File: config.mk
export PLATFORM = asap7
export DESIGN_NAME = fft8_frame_ctrl_flat
export DESIGN_NICKNAME = d
export VERILOG_FILES = /design/src/rtl/fft8_frame_ctrl_if.sv /design/src/rtl/fft8_frame_ctrl.sv /design/src/flat_wrapper.sv
export SDC_FILE = /design/constraint.sdc
export NUM_CORES = 1
export LEC_CHECK = 0
export ABC_AREA = 1
export BUFFER_PORTS_ARGS = -buffer_cell BUFx2_ASAP7_75t_R
export CORE_ASPECT_RATIO = 1.1
export CORE_UTILIZATION = 52
export CORNER = TC
export DETAILED_ROUTE_END_ITERATION = 12
export GPL_TIMING_DRIVEN = 0
export PLACE_DENSITY = 0.81
export SYNTH_ARGS = -nofsm -noshare
export SYNTH_HDL_FRONTEND = slang
export SYNTH_SLANG_ARGS = --single-unit
File: constraint.sdc
# times in ps, capacitances in fF
create_clock -name clk -period 260 [get_ports clk]
set_input_delay 52 -clock clk [delete_from_list [all_inputs] [get_ports clk]]
set_output_delay 52 -clock clk [all_outputs]
set_load 0.5 [all_outputs]
File: src/rtl/fft8_frame_ctrl_if.sv
// Sample-in / bin-out handshake bundle of the 8-point FFT frame sequencer.
// master: the sequencer side; slave: the source/sink environment side.
interface fft8_frame_ctrl_if #(
  parameter int unsigned DW = 16
);
  logic          s_valid;
  logic          s_ready;
  logic          s_first;
  logic          s_mode;
  logic [DW-1:0] s_data_r;
  logic [DW-1:0] s_data_i;
  logic          m_valid;
  logic          m_ready;
  logic [DW-1:0] m_data_r;
  logic [DW-1:0] m_data_i;
  logic [2:0]    m_index;
  logic          m_last;
  logic          m_mode;

  modport master (
    input  s_valid, s_first, s_mode, s_data_r, s_data_i, m_ready,
    output s_ready, m_valid, m_data_r, m_data_i, m_index, m_last, m_mode
  );

  modport slave (
    output s_valid, s_first, s_mode, s_data_r, s_data_i, m_ready,
    input  s_ready, m_valid, m_data_r, m_data_i, m_index, m_last, m_mode
  );
endinterface

File: src/rtl/fft8_frame_ctrl.sv
// Frame sequencer for the pipelined 8-point FFT/IFFT core: fills, runs, captures, drains.
// Optional FFT8_FRAME_CNT_EN adds a 16-bit count of fully drained frames.
module fft8_frame_ctrl #(
  parameter int unsigned DW           = 16,
  parameter int unsigned CORE_LATENCY = 4
) (
  input  logic                clk,
  input  logic                reset,
  fft8_frame_ctrl_if.master   bus,
  output logic                core_mode,
  output logic [8*DW-1:0]     core_xr,
  output logic [8*DW-1:0]     core_xi,
  input  logic [8*DW-1:0]     core_yr,
  input  logic [8*DW-1:0]     core_yi,
  output logic                err_sync
`ifdef FFT8_FRAME_CNT_EN
  ,
  output logic [15:0]         frame_cnt
`endif
);

  localparam int unsigned NS = 8;
  localparam int unsigned PW = 3;
  localparam int unsigned CW = (CORE_LATENCY < 1) ? 1 : $clog2(CORE_LATENCY + 1);

  typedef enum logic [1:0] {ST_FILL, ST_FULL, ST_RUN} state_e;

  state_e        state_q, state_d;
  logic [PW-1:0] wr_ptr_q, wr_ptr_d, wr_idx;
  logic [CW-1:0] wait_q, wait_d;
  logic [DW-1:0] in_r_q  [NS];
  logic [DW-1:0] in_r_d  [NS];
  logic [DW-1:0] in_i_q  [NS];
  logic [DW-1:0] in_i_d  [NS];
  logic [DW-1:0] out_r_q [NS];
  logic [DW-1:0] out_r_d [NS];
  logic [DW-1:0] out_i_q [NS];
  logic [DW-1:0] out_i_d [NS];
  logic          frame_mode_q, frame_mode_d;
  logic          full_q, full_d;
  logic [PW-1:0] rd_ptr_q, rd_ptr_d;
  logic [DW-1:0] m_data_r_q, m_data_r_d;
  logic [DW-1:0] m_data_i_q, m_data_i_d;
  logic          m_last_q, m_last_d;
  logic          m_mode_q, m_mode_d;
  logic          err_q, err_d;
  logic          s_ready_q, s_ready_d;

  logic accept, realign, hs, drain, empty_nx, capture;

  // Handshake and event decode shared by both halves of the datapath
  assign accept   = (state_q == ST_FILL) && bus.s_valid;
  assign realign  = accept && bus.s_first && (wr_ptr_q != '0);
  assign hs       = full_q && bus.m_ready;
  assign drain    = hs && (rd_ptr_q == PW'(NS - 1));
  assign empty_nx = !full_q || drain;
  assign capture  = (state_q == ST_RUN) && (wait_q == CW'(CORE_LATENCY));

  always_comb begin
    state_d      = state_q;
    wr_ptr_d     = wr_ptr_q;
    wr_idx       = wr_ptr_q;
    wait_d       = wait_q;
    in_r_d       = in_r_q;
    in_i_d       = in_i_q;
    out_r_d      = out_r_q;
    out_i_d      = out_i_q;
    frame_mode_d = frame_mode_q;
    full_d       = full_q;
    rd_ptr_d     = rd_ptr_q;
    m_data_r_d   = m_data_r_q;
    m_data_i_d   = m_data_i_q;
    m_last_d     = m_last_q;
    m_mode_d     = m_mode_q;
    err_d        = 1'b0;

    unique case (state_q)
      ST_FILL: begin
        if (accept) begin
          wr_idx         = realign ? '0 : wr_ptr_q;
          in_r_d[wr_idx] = bus.s_data_r;
          in_i_d[wr_idx] = bus.s_data_i;
          if (wr_idx == '0) frame_mode_d = bus.s_mode;
          if (realign) begin
            wr_ptr_d = PW'(1);
            err_d    = 1'b1;
          end else begin
            wr_ptr_d = wr_ptr_q + PW'(1);
            if (wr_ptr_q == PW'(NS - 1)) state_d = empty_nx ? ST_RUN : ST_FULL;
          end
        end
      end
      ST_FULL: begin
        if (empty_nx) state_d = ST_RUN;
      end
      ST_RUN: begin
        if (capture) begin
          state_d = ST_FILL;
          wait_d  = '0;
        end else begin
          wait_d = wait_q + CW'(1);
        end
      end
      default: state_d = ST_FILL;
    endcase

    // Output side: advance the read pointer and preload the next bin
    if (hs) begin
      rd_ptr_d   = rd_ptr_q + PW'(1);
      m_data_r_d = out_r_q[rd_ptr_q + PW'(1)];
      m_data_i_d = out_i_q[rd_ptr_q + PW'(1)];
      m_last_d   = (rd_ptr_q == PW'(NS - 2));
      if (drain) full_d = 1'b0;
    end

    // Capture only ever lands on an empty buffer, so it simply overrides
    if (capture) begin
      for (int unsigned k = 0; k < NS; k++) begin
        out_r_d[k] = core_yr[k*DW +: DW];
        out_i_d[k] = core_yi[k*DW +: DW];
      end
      full_d     = 1'b1;
      rd_ptr_d   = '0;
      m_mode_d   = frame_mode_q;
      m_data_r_d = core_yr[DW-1:0];
      m_data_i_d = core_yi[DW-1:0];
      m_last_d   = 1'b0;
    end

    s_ready_d = (state_d == ST_FILL);
  end

  always_ff @(posedge clk) begin
    if (reset) begin
      state_q      <= ST_FILL;
      wr_ptr_q     <= '0;
      wait_q       <= '0;
      in_r_q       <= '{default: '0};
      in_i_q       <= '{default: '0};
      out_r_q      <= '{default: '0};
      out_i_q      <= '{default: '0};
      frame_mode_q <= 1'b0;
      full_q       <= 1'b0;
      rd_ptr_q     <= '0;
      m_data_r_q   <= '0;
      m_data_i_q   <= '0;
      m_last_q     <= 1'b0;
      m_mode_q     <= 1'b0;
      err_q        <= 1'b0;
      s_ready_q    <= 1'b1;
    end else begin
      state_q      <= state_d;
      wr_ptr_q     <= wr_ptr_d;
      wait_q       <= wait_d;
      in_r_q       <= in_r_d;
      in_i_q       <= in_i_d;
      out_r_q      <= out_r_d;
      out_i_q      <= out_i_d;
      frame_mode_q <= frame_mode_d;
      full_q       <= full_d;
      rd_ptr_q     <= rd_ptr_d;
      m_data_r_q   <= m_data_r_d;
      m_data_i_q   <= m_data_i_d;
      m_last_q     <= m_last_d;
      m_mode_q     <= m_mode_d;
      err_q        <= err_d;
      s_ready_q    <= s_ready_d;
    end
  end

  for (genvar g = 0; g < NS; g++) begin : g_pack
    assign core_xr[g*DW +: DW] = in_r_q[g];
    assign core_xi[g*DW +: DW] = in_i_q[g];
  end

  assign core_mode    = frame_mode_q;
  assign err_sync     = err_q;
  assign bus.s_ready  = s_ready_q;
  assign bus.m_valid  = full_q;
  assign bus.m_data_r = m_data_r_q;
  assign bus.m_data_i = m_data_i_q;
  assign bus.m_index  = rd_ptr_q;
  assign bus.m_last   = m_last_q;
  assign bus.m_mode   = m_mode_q;

`ifdef FFT8_FRAME_CNT_EN
  logic [15:0] frame_cnt_q, frame_cnt_d;

  always_comb begin
    frame_cnt_d = frame_cnt_q;
    if (drain) frame_cnt_d = frame_cnt_q + 16'd1;
  end

  always_ff @(posedge clk) begin
    if (reset) frame_cnt_q <= '0;
    else       frame_cnt_q <= frame_cnt_d;
  end

  assign frame_cnt = frame_cnt_q;
`endif

endmodule
File: src/flat_wrapper.sv
// flat-port wrapper written by rule: the top's interface ports become plain ports
module fft8_frame_ctrl_flat 
#(
  parameter int unsigned DW           = 16,
  parameter int unsigned CORE_LATENCY = 4
)
  (clk, reset, core_mode, core_xr, core_xi, core_yr, core_yi, err_sync, bus_s_valid, bus_s_first, bus_s_mode, bus_s_data_r, bus_s_data_i, bus_m_ready, bus_s_ready, bus_m_valid, bus_m_data_r, bus_m_data_i, bus_m_index, bus_m_last, bus_m_mode);
  fft8_frame_ctrl_if #(.DW(DW)) bus_i ();
  input  logic clk;
  input  logic reset;
  output logic core_mode;
  output logic [8*DW-1:0] core_xr;
  output logic [8*DW-1:0] core_xi;
  input  logic [8*DW-1:0] core_yr;
  input  logic [8*DW-1:0] core_yi;
  output logic err_sync;
  input wire logic [$bits(bus_i.s_valid)-1:0] bus_s_valid;
  input wire logic [$bits(bus_i.s_first)-1:0] bus_s_first;
  input wire logic [$bits(bus_i.s_mode)-1:0] bus_s_mode;
  input wire logic [$bits(bus_i.s_data_r)-1:0] bus_s_data_r;
  input wire logic [$bits(bus_i.s_data_i)-1:0] bus_s_data_i;
  input wire logic [$bits(bus_i.m_ready)-1:0] bus_m_ready;
  output wire logic [$bits(bus_i.s_ready)-1:0] bus_s_ready;
  output wire logic [$bits(bus_i.m_valid)-1:0] bus_m_valid;
  output wire logic [$bits(bus_i.m_data_r)-1:0] bus_m_data_r;
  output wire logic [$bits(bus_i.m_data_i)-1:0] bus_m_data_i;
  output wire logic [$bits(bus_i.m_index)-1:0] bus_m_index;
  output wire logic [$bits(bus_i.m_last)-1:0] bus_m_last;
  output wire logic [$bits(bus_i.m_mode)-1:0] bus_m_mode;
  assign bus_i.s_valid = bus_s_valid;
  assign bus_i.s_first = bus_s_first;
  assign bus_i.s_mode = bus_s_mode;
  assign bus_i.s_data_r = bus_s_data_r;
  assign bus_i.s_data_i = bus_s_data_i;
  assign bus_i.m_ready = bus_m_ready;
  assign bus_s_ready = bus_i.s_ready;
  assign bus_m_valid = bus_i.m_valid;
  assign bus_m_data_r = bus_i.m_data_r;
  assign bus_m_data_i = bus_i.m_data_i;
  assign bus_m_index = bus_i.m_index;
  assign bus_m_last = bus_i.m_last;
  assign bus_m_mode = bus_i.m_mode;
  fft8_frame_ctrl #(.DW(DW), .CORE_LATENCY(CORE_LATENCY)) u_core (.clk(clk), .reset(reset), .bus(bus_i), .core_mode(core_mode), .core_xr(core_xr), .core_xi(core_xi), .core_yr(core_yr), .core_yi(core_yi), .err_sync(err_sync));
endmodule
==> results of run 1 <==
## synth_stat cells (all sizes together)
cell,number
INV,616
DFFHQN,561
OA21,429
BUF,307
AOI21,290
NAND3,290
AO21,196
NAND2,180
OAI21,165
AOI22,64
OAI22,44
AND3,40
NOR2,35
OR3,32
AND2,5
OA211,5
OR2,2
XOR2,2
AOI211,1
## path summary, 6_finish.rpt
check,slack (ps),from,end,cells past startpoint
worst min register to register,51,u_core.out_i_q[119],u_core.out_i_q[119],1
worst max register to register,-46,u_core.state_q[0],u_core.core_xi[100],9
worst min-delay path,1,core_yi[77],u_core.out_i_q[61],4
worst max-delay path,-46,u_core.state_q[0],u_core.core_xi[100],9
## sequential cells by signal, summed over array words and instances, names as in the netlist
name / count
u_core.core_xi: 128
u_core.core_xr: 128
u_core.out_i_q: 128
u_core.out_r_q: 128
u_core.bus.m_data_i: 16
u_core.bus.m_data_r: 16
u_core.bus.m_index: 3
u_core.wait_q: 3
u_core.wr_ptr_q: 3
u_core.state_q: 2
u_core.bus.m_last: 1
u_core.bus.m_mode: 1
u_core.bus.m_valid: 1
u_core.bus.s_ready: 1
u_core.core_mode: 1
u_core.err_sync: 1
## routing by layer
| metal | wire, um | global-route usage | part of all wire | vias up |
|---|---|---|---|---|
| M1 | - | - | - | 13059 |
| M2 | 4050 | 0.332 | 0.28 | 19711 |
| M3 | 7610 | 0.381 | 0.52 | 3193 |
| M4 | 2040 | 0.0583 | 0.14 | 611 |
| M5 | 808 | 0.0482 | 0.056 | 10 |
| M6 | 7 | 0 | 0.00048 | 0 |
| M7 | 0 | 0 | 0 | - |
## layout make-up
| class | instances | area, sq um |
|---|---|---|
| clock buffers | 45 | 12.7 |
| clock inverters | 8 | 0.656 |
| plain buffers | 298 | 44.4 |
| well taps | 273 | 7.96 |
| inverters | 616 | 27.8 |
| fillers | 2981 | 211 |
| multi-input cells | 1781 | 216 |
| repair buffers | 1253 | 111 |
| repair inverters | 3 | 0.394 |
| flip-flops and latches | 561 | 164 |
## stage by stage
step           worst slack [ps]  setup TNS [ps]  cells  area (sq um)  utilization
3_3_place_gp              -67.5          -26040   4094           471        0.593
6_report                  -46.2          -14143   4838           584        0.735
3_5_place_dp              -70.0          -26770   4094           471        0.593
5_1_grt                   -56.5          -18644   4838           584        0.735
4_1_cts                   -37.4           -7858   4734           556        0.700
2_1_floorplan             -20.5           -2348   3264           422            -
## repair_timing
| action | in CTS | in global routing |
|---|---|---|
| gates resized for setup | 536 | 343 |
| endpoints found under the hold margin | 449 | 20 |
| cloned | 53 | 44 |
| pin swaps | 142 | 210 |
| setup endpoints to repair | 551 | 562 |
| hold buffers | 474 | 20 |
| setup buffers | 64 | 55 |
## logic make-up after synthesis
kind of cell	Yosys count
AO/OA/AOI/OAI	1194
buffers and inverters	923
AND/OR/NAND/NOR	584
flip-flops	561
XOR/XNOR	2
## report_power, final
group / switching, mW / internal, mW / leakage (nW)
Combinational: 0.412 / 0.401 / 524
Clock: 0.938 / 1.05 / 20.6
Sequential: 0.0109 / 2.58 / 123
## worst reg2reg max path, stage by stage (launching register included)
cell and delay (ps):
DFFHQNx1 66, AND3x1 33, BUFx6f 21, NAND2x2 16
NAND2x2 25, BUFx6f 25, NOR2x2 27, BUFx6f 39
NAND3x1 26, AOI21x1 14
==> impl_metrics.tcl, run 1 <==
set metrics [dict create \
    status "complete, but fails checks" \
    violations "negative setup slack" \
    cts-buffers-inserted 29 \
    hpwl_mm 9.39 \
    synth_xor_area_frac 0.000767 \
    rsz0062_at_grt "true" \
    io_buffers 557 \
    area_delta_synth_final_pct 39.6 \
    timing.hold.ws_ps 1.07 \
    syn_avg_cell_area_sq_um 0.128 \
    min_period_ps 306 \
    drive_gt1_frac 0.480 \
    synth_compound_area_frac 0.312 \
    ys_types 29 \
    synth_top_area_frac 0.391 \
    ys_seq_area_frac 0.391 \
    crit_family "simple AND/OR/NAND/NOR gates" \
    final_max_slew_viol_count 0 \
    max_freq_ghz 3.27 \
    clk_pin_slew_ps 23 \
    hp-class "input port to flip-flop" \
    yosys.area_share.simple 0.173 \
    synth_top_area_cell "DFFHQNx1" \
    endpoint_kind "flip-flop" \
    num_rows 109 \
    viasPerCell 7.56 \
    core-area_sq_um 795 \
    finalSetupViolCount 541 \
    vdd_ir_drop_max_uv 9290 \
    postRouteAntennaNets 0 \
    p_total_mw 5.39 \
    post_drt_wl_per_cell_um 3.00 \
    grt_pass1_wl_mm 19.2 \
    synth_cells 3264 \
    path_class "flip-flop to flip-flop" \
    finClkSkew_ps 12.1 \
    synth.area.top_cells "DFFHQNx1 (39%), NAND3x1 (11%), OA21x2 (10%)" \
    slowest_delay_ps 66 \
    postSynthNetCount 3558 \
    routed_wl_mm 14.5 \
    path_common_cell "BUFx6f" \
    relSlewSlack 0.714 \
    grt_pass1_vias 32552 \
    synth_comb_area_leader "compound AO/OA/AOI/OAI gates" \
    gr-total-overflow 0 \
    post-route-period-util 1.18 \
    worst_slack_ps -46.2 \
    cts-htree-levels 1 \
    antenna_cells 0 \
    crit_required_ps 350 \
    remaining_drc_errors 0 \
    worst_pin_slew_ps 91.5 \
    detail_route.first_pass.iterations 7 \
    start_util 0.526 \
    hold_violations 0 \
    cts_tree "done" \
    die_x_um 29.0 \
    clk_latency_ps 105 \
    start_kind "flip-flop" \
    via_count 36584 \
    die_area_sq_um 922 \
    dr.first_iter.drc_count 660 \
    powerDensity_nw_per_um2 9240 \
    clock-root-buffer "BUFx8" \
    synth_warnings 1 \
    numClockSinks 561 \
    final_common_cell "BUFx2" \
    io_pins 591 \
    maxCapViolations 0 \
    cp.arrival_ps 396 \
    synthAdderAreaFrac 0 \
    syn_area_sq_um 418 \
    fin_nets 4837 \
    grt_max_degree 26 \
    die_h_um 31.7 \
    critical_path_buf_inv_count 3 \
    path_cells "AND3x1 > BUFx6f > NAND2x2 > NAND2x2 > BUFx6f > NOR2x2 > BUFx6f > NAND3x1 > AOI21x1" \
    ys_seq_elements 561 \
    grt.total_usage 0.170 \
    crit_fanout 10 \
    slowest_stage "DFFHQNx1" \
    most-common-layout-cells "BUFx2 (1157), INVx1 (601), DFFHQNx1 (560)" \
    place.gp.congestion 0.609 \
    total_leakage_power_nw 667 \
    clk_path_buf_depth 3 \
]
No activity file was read; power rests on OpenSTA's default activity.
==> run 2: changes to the inputs <==
BUFFER_PORTS_ARGS = not set   (was -buffer_cell BUFx2_ASAP7_75t_R)
CORE_UTILIZATION = 58   (was 52)
DONT_BUFFER_PORTS = 1   (was not set)
==> impl_metrics.tcl, run 2 (synthesis gave the netlist of run 1 again) <==
set metrics [dict create \
    status "complete, but fails checks" \
    violations "negative setup slack" \
    grt.total_usage 0.194 \
    cts-buffers-inserted 29 \
    post-route-period-util 1.11 \
    drive_gt1_frac 0.427 \
    gr-total-overflow 0 \
    clock-root-buffer "BUFx8" \
    powerDensity_nw_per_um2 9720 \
    fin_setup_tns_ps -5479 \
    numClockSinks 561 \
    clk_pin_slew_ps 22 \
    n_fill_cell 2323 \
    area_delta_synth_final_pct 30.0 \
    remaining_drc_errors 0 \
    hold_violations 0 \
    maxCapViolations 0 \
    hpwl_mm 9.14 \
    cp.arrival_ps 371 \
    rsz0062_at_grt "true" \
    worstHoldEndpoint "u_core.out_r_q[47]" \
    die_area_sq_um 833 \
    viasPerCell 8.27 \
    max_freq_ghz 3.47 \
    die_h_um 30.2 \
    hp-class "input port to flip-flop" \
    grt_pass1_vias 33163 \
    r2r_end "u_core.core_xi[88]" \
    routed_wl_mm 15.0 \
    place.gp.congestion 0.612 \
    worst_pin_slew_ps 98.9 \
    endpoint_kind "flip-flop" \
    final_common_cell "BUFx2" \
    grt_max_degree 27 \
    min_path_cells 4 \
    io_pins 591 \
    detail_route.first_pass.iterations 6 \
    post_drt_wl_per_cell_um 3.35 \
    path_class "flip-flop to flip-flop" \
    die_x_um 27.6 \
    crit_fanout 10 \
    core-area_sq_um 717 \
    clk_path_buf_depth 3 \
    fin_util 0.758 \
    cts-htree-levels 1 \
    timing.rr.start "u_core.state_q[0]" \
    finalSetupViolCount 435 \
    relSlewSlack 0.691 \
    fin_area_sq_um 544 \
    r2r_cells 9 \
    final_max_slew_viol_count 0 \
    clk_latency_ps 107 \
    antenna_cells 0 \
    placed_cell_area_sq_um 430 \
    rrSetupSlack_ps -28 \
    crit_required_ps 343 \
    start_kind "flip-flop" \
    via_count 36875 \
    num_rows 104 \
    most-common-layout-cells "BUFx2 (868), INVx1 (603), DFFHQNx1 (559)" \
    total_leakage_power_nw 584 \
    io_buffers 0 \
    vdd_ir_drop_max_uv 6440 \
    grt_pass1_wl_mm 19.9 \
    min_period_ps 288 \
    fin_nets 4471 \
    dr.first_iter.drc_count 683 \
    worst_slack_ps -28.0 \
    cts_tree "done" \
    start_util 0.583 \
    postRouteAntennaNets 0 \
    hold_start "core_yr[95]" \
    finClkSkew_ps 13.2 \
]
[run 2: per-stage QoR]
| stage | instances | total power, mW | setup WS [ps] | hold slack [ps] |
|---|---|---|---|---|
| floorplan | 3264 | 3.04 | -20.5 | 49.6 |
| global placement | 3525 | 3.10 | -74.1 | 50.8 |
| detailed placement | 3525 | 3.11 | -78.4 | 51.3 |
| CTS | 4394 | 5.17 | -22.8 | -9.43 |
| global route | 4460 | 5.34 | -33.2 | -1.25 |
| finish | 4460 | 5.29 | -28.0 | 3.36 |
[run 2: repair_timing]
action,CTS,global route
setup buffers,45,25
hold endpoints to repair,479,26
gates cloned,41,17
gates resized for setup,469,194
hold buffers,733,26
pin swaps,136,113
setup endpoints to repair,549,548
[run 2: layout make-up]
class                   instances  area, sq um  area share
multi-input cells            1781          212       0.391
inverters                     616         27.6      0.0508
plain buffers                 304         43.3      0.0796
clock buffers                  42         11.7      0.0215
flip-flops and latches        561          164       0.301
clock inverters                11         1.28     0.00236
repair buffers                884         76.3       0.140
well taps                     261         7.61      0.0140
[run 2: worst max-delay path: stages (launching register included)]
cell	delay, ps
DFFHQNx1	54
AND3x1	24
BUFx6f	20
BUFx3	20
AND3x4	27
BUFx12f	21
BUFx12f	22
BUFx3	29
AO21x1	29
AOI21x1	13
[run 2: worst max path at each step]
stage                                   endpoint               from  slack [ps]
final                         u_core.core_xi[88]  u_core.state_q[0]         -28
after global routing          u_core.core_xi[73]  u_core.state_q[1]         -33
after CTS                    u_core.core_xi[100]  u_core.state_q[0]         -23
after detailed placement  u_core.bus.m_data_i[7]              reset         -78
after global placement    u_core.bus.m_data_i[4]              reset         -74
after floorplan               u_core.core_xr[80]  u_core.state_q[0]         -20
[run 2: report_power, final]
group          internal (mW)  leakage [nW]  switching (mW)  total (mW)
Sequential              2.58           123          0.0120        2.59
Combinational          0.366           441           0.400       0.767
Clock                  0.973          19.5           0.955        1.93
Total                   3.92           584            1.37        5.29
[run 2: routing by layer]
metal	track usage	up-vias	wire [um]
M1	-	12340	-
M2	0.357	19437	3820
M3	0.437	4187	7810
M4	0.0682	875	2230
M5	0.0766	28	1060
M6	0	8	26
M7	0.00128	-	19
==> run 3: changes to the inputs <==
ABC_AREA = 0   (was 1)
BUFFER_PORTS_ARGS = -buffer_cell BUFx4_ASAP7_75t_R   (was not set)
CORE_UTILIZATION = 50   (was 58)
DONT_BUFFER_PORTS = not set   (was 1)
PLACE_DENSITY = 0.8   (was 0.81)
==> impl_metrics.tcl, run 3 <==
set metrics [dict create \
    num_rows 103 \
    via_count 33384 \
    detail_route.first_pass.iterations 5 \
    cts-buffers-inserted 29 \
    n_fill_cell 2575 \
    die_x_um 27.5 \
    post-route-period-util 1.16 \
    grt_pass1_wl_mm 17.6 \
    synth_most_common_cell "OA211x2" \
    fin_area_sq_um 530 \
    postSynthNetCount 2997 \
    start_kind "flip-flop" \
    hp-class "input port to flip-flop" \
    hold_start "core_yr[30]" \
    slowest_stage "OR5x1" \
    hold_violations 0 \
    post_drt_wl_per_cell_um 3.17 \
    timing.hold.ws_ps 1.26 \
    fin_util 0.750 \
    path_class "flip-flop to flip-flop" \
    postRouteAntennaNets 0 \
    wl_m3_mm 6.83 \
    die_h_um 30.0 \
    ys_seq_elements 561 \
    vdd_ir_drop_max_uv 6860 \
    status "complete, but fails checks" \
    clk_path_buf_depth 3 \
    timing.rr.start "u_core.state_q[1]" \
    remaining_drc_errors 0 \
    max_freq_ghz 3.32 \
    multiInputGateArea_sq_um 167 \
    rsz0062_at_grt "true" \
    clk_pin_slew_ps 25 \
    syn_area_sq_um 357 \
    crit_fanout 8 \
    die_area_sq_um 824 \
    syn_avg_cell_area_sq_um 0.132 \
    slowest_delay_ps 62 \
    clock-root-buffer "BUFx8" \
    synth_top_area_frac 0.459 \
    placed_cell_area_sq_um 428 \
    gr-total-overflow 0 \
    dr.first_iter.drc_count 705 \
    numClockSinks 561 \
    drive_gt1_frac 0.660 \
    synth_warnings 1 \
    io_pins 591 \
    clk_latency_ps 106 \
    violations "negative setup slack" \
    crit_start "u_core.state_q[1]" \
    final_cells 4268 \
    powerDensity_nw_per_um2 9140 \
    area_delta_synth_final_pct 48.6 \
    maxCapViolations 0 \
    core-area_sq_um 707 \
    viasPerCell 7.82 \
    path_common_cell "BUFx3" \
    relSlewSlack 0.726 \
    antenna_cells 0 \
    ys_seq_area_frac 0.459 \
    worst_slack_ps -41.6 \
    synth_flop_cell "DFFHQNx1" \
    finClkSkew_ps 13.1 \
    total_leakage_power_nw 702 \
    wl_m2_mm 3.83 \
    synth_cells 2703 \
    finalSetupViolCount 570 \
    final_common_cell "OA211x2" \
    final_max_slew_viol_count 0 \
    path_cells "BUFx6f > BUFx3 > NAND3x2 > OR5x1 > BUFx3 > BUFx12f > NAND2x1 > OA211x2" \
    cts-htree-levels 1 \
    pre_cts_slack_ps -40.6 \
    synth_top_area_cell "DFFHQNx1" \
    cp.arrival_ps 387 \
    synth-async-reset-ratio 0 \
    io_buffers 589 \
    start_util 0.504 \
    fin_nets 4284 \
    grt_pass1_vias 28838 \
    dpl.cell_count 3550 \
    crit_required_ps 345 \
    place.gp.congestion 0.658 \
    routed_wl_mm 13.5 \
    most-common-layout-cells "OA211x2 (612), DFFHQNx1 (560), INVx1 (417)" \
    grt_max_degree 25 \
    synth.area.top_cells "DFFHQNx1 (46%), OA211x2 (20%), NAND2x1 (13%)" \
    cts_tree "done" \
    worst_pin_slew_ps 87.6 \
    wl_m4_mm 2.17 \
    register_area_sq_um 164 \
    synthTopCellsByCount "OA211x2 (612), DFFHQNx1 (561), NAND2x1 (517), INVx1 (436), BUFx2 (155)" \
    grt.total_usage 0.172 \
    min_period_ps 302 \
    endpoint_kind "flip-flop" \
    ys_types 29 \
    hpwl_mm 8.60 \
]
==> run 3: repair_timing <==
| item | in CTS | in global routing |
|---|---|---|
| cloned | 69 | 6 |
| endpoints found under the setup margin | 659 | 840 |
| pin swaps | 250 | 49 |
| setup buffers | 63 | 266 |
| hold buffers | 256 | 20 |
| endpoints found under the hold margin | 446 | 20 |
| gates resized for setup | 584 | 286 |
==> run 3: cell families after synthesis <==
| kind of cell | Yosys count | synth area share |
|---|---|---|
| AOI/OAI and AO/OA | 823 | 0.272 |
| xor gates and xnor gates | 2 | 0.000899 |
| buffers and inverters | 667 | 0.107 |
| DFF | 561 | 0.459 |
| and+or+nand+nor | 650 | 0.161 |
==> run 3: path summary, 6_finish.rpt <==
path | cells after the start | slack [ps] | end
min | 3 | 1 | u_core.out_r_q[110]
max | 8 | -42 | u_core.core_xi[53]
max reg2reg | 8 | -42 | u_core.core_xi[53]
min reg2reg | 2 | 67 | u_core.out_r_q[126]
==> run 3: power by group <==
part	internal [mW]	switching (mW)	total, mW
logic	0.280	0.190	0.471
clock network	0.868	0.909	1.78
registers	2.58	0.0166	2.60
==> run 3: worst max-delay path, delay by kind of cell, from the launching register on <==
family,cells,cell delay [ps]
buf+inv,4,102
simple gates,3,91
flops,1,55
compound gates,1,28
==> run 3: cell type report <==
type,count,share of cell area
clock buffers,45,0.0204
clock inverters,6,0.000963
flip-flops and latches,561,0.309
inverters,437,0.0368
repair buffers,1263,0.247
multi-input cells,1475,0.315
plain buffers,223,0.0573
well taps,258,0.0142
==> run 3: metal layers <==
layer  share of wire  global-route usage  vias to the layer above
M6           0.00044                   0                        0
M1                 -                   -                    11554
M5             0.050              0.0420                       12
M4              0.16              0.0718                      579
M3              0.51               0.372                     3518
M2              0.28               0.349                    17721
M7                 0                   0                        -
==> run 3: stage by stage <==
step / setup TNS, ps / total power, mW
floorplan: -211 / 2.81
finish: -12980 / 4.84
global placement: -12678 / 3.02
global route: -17143 / 4.90
detailed placement: -14414 / 3.02
CTS: -10630 / 4.77
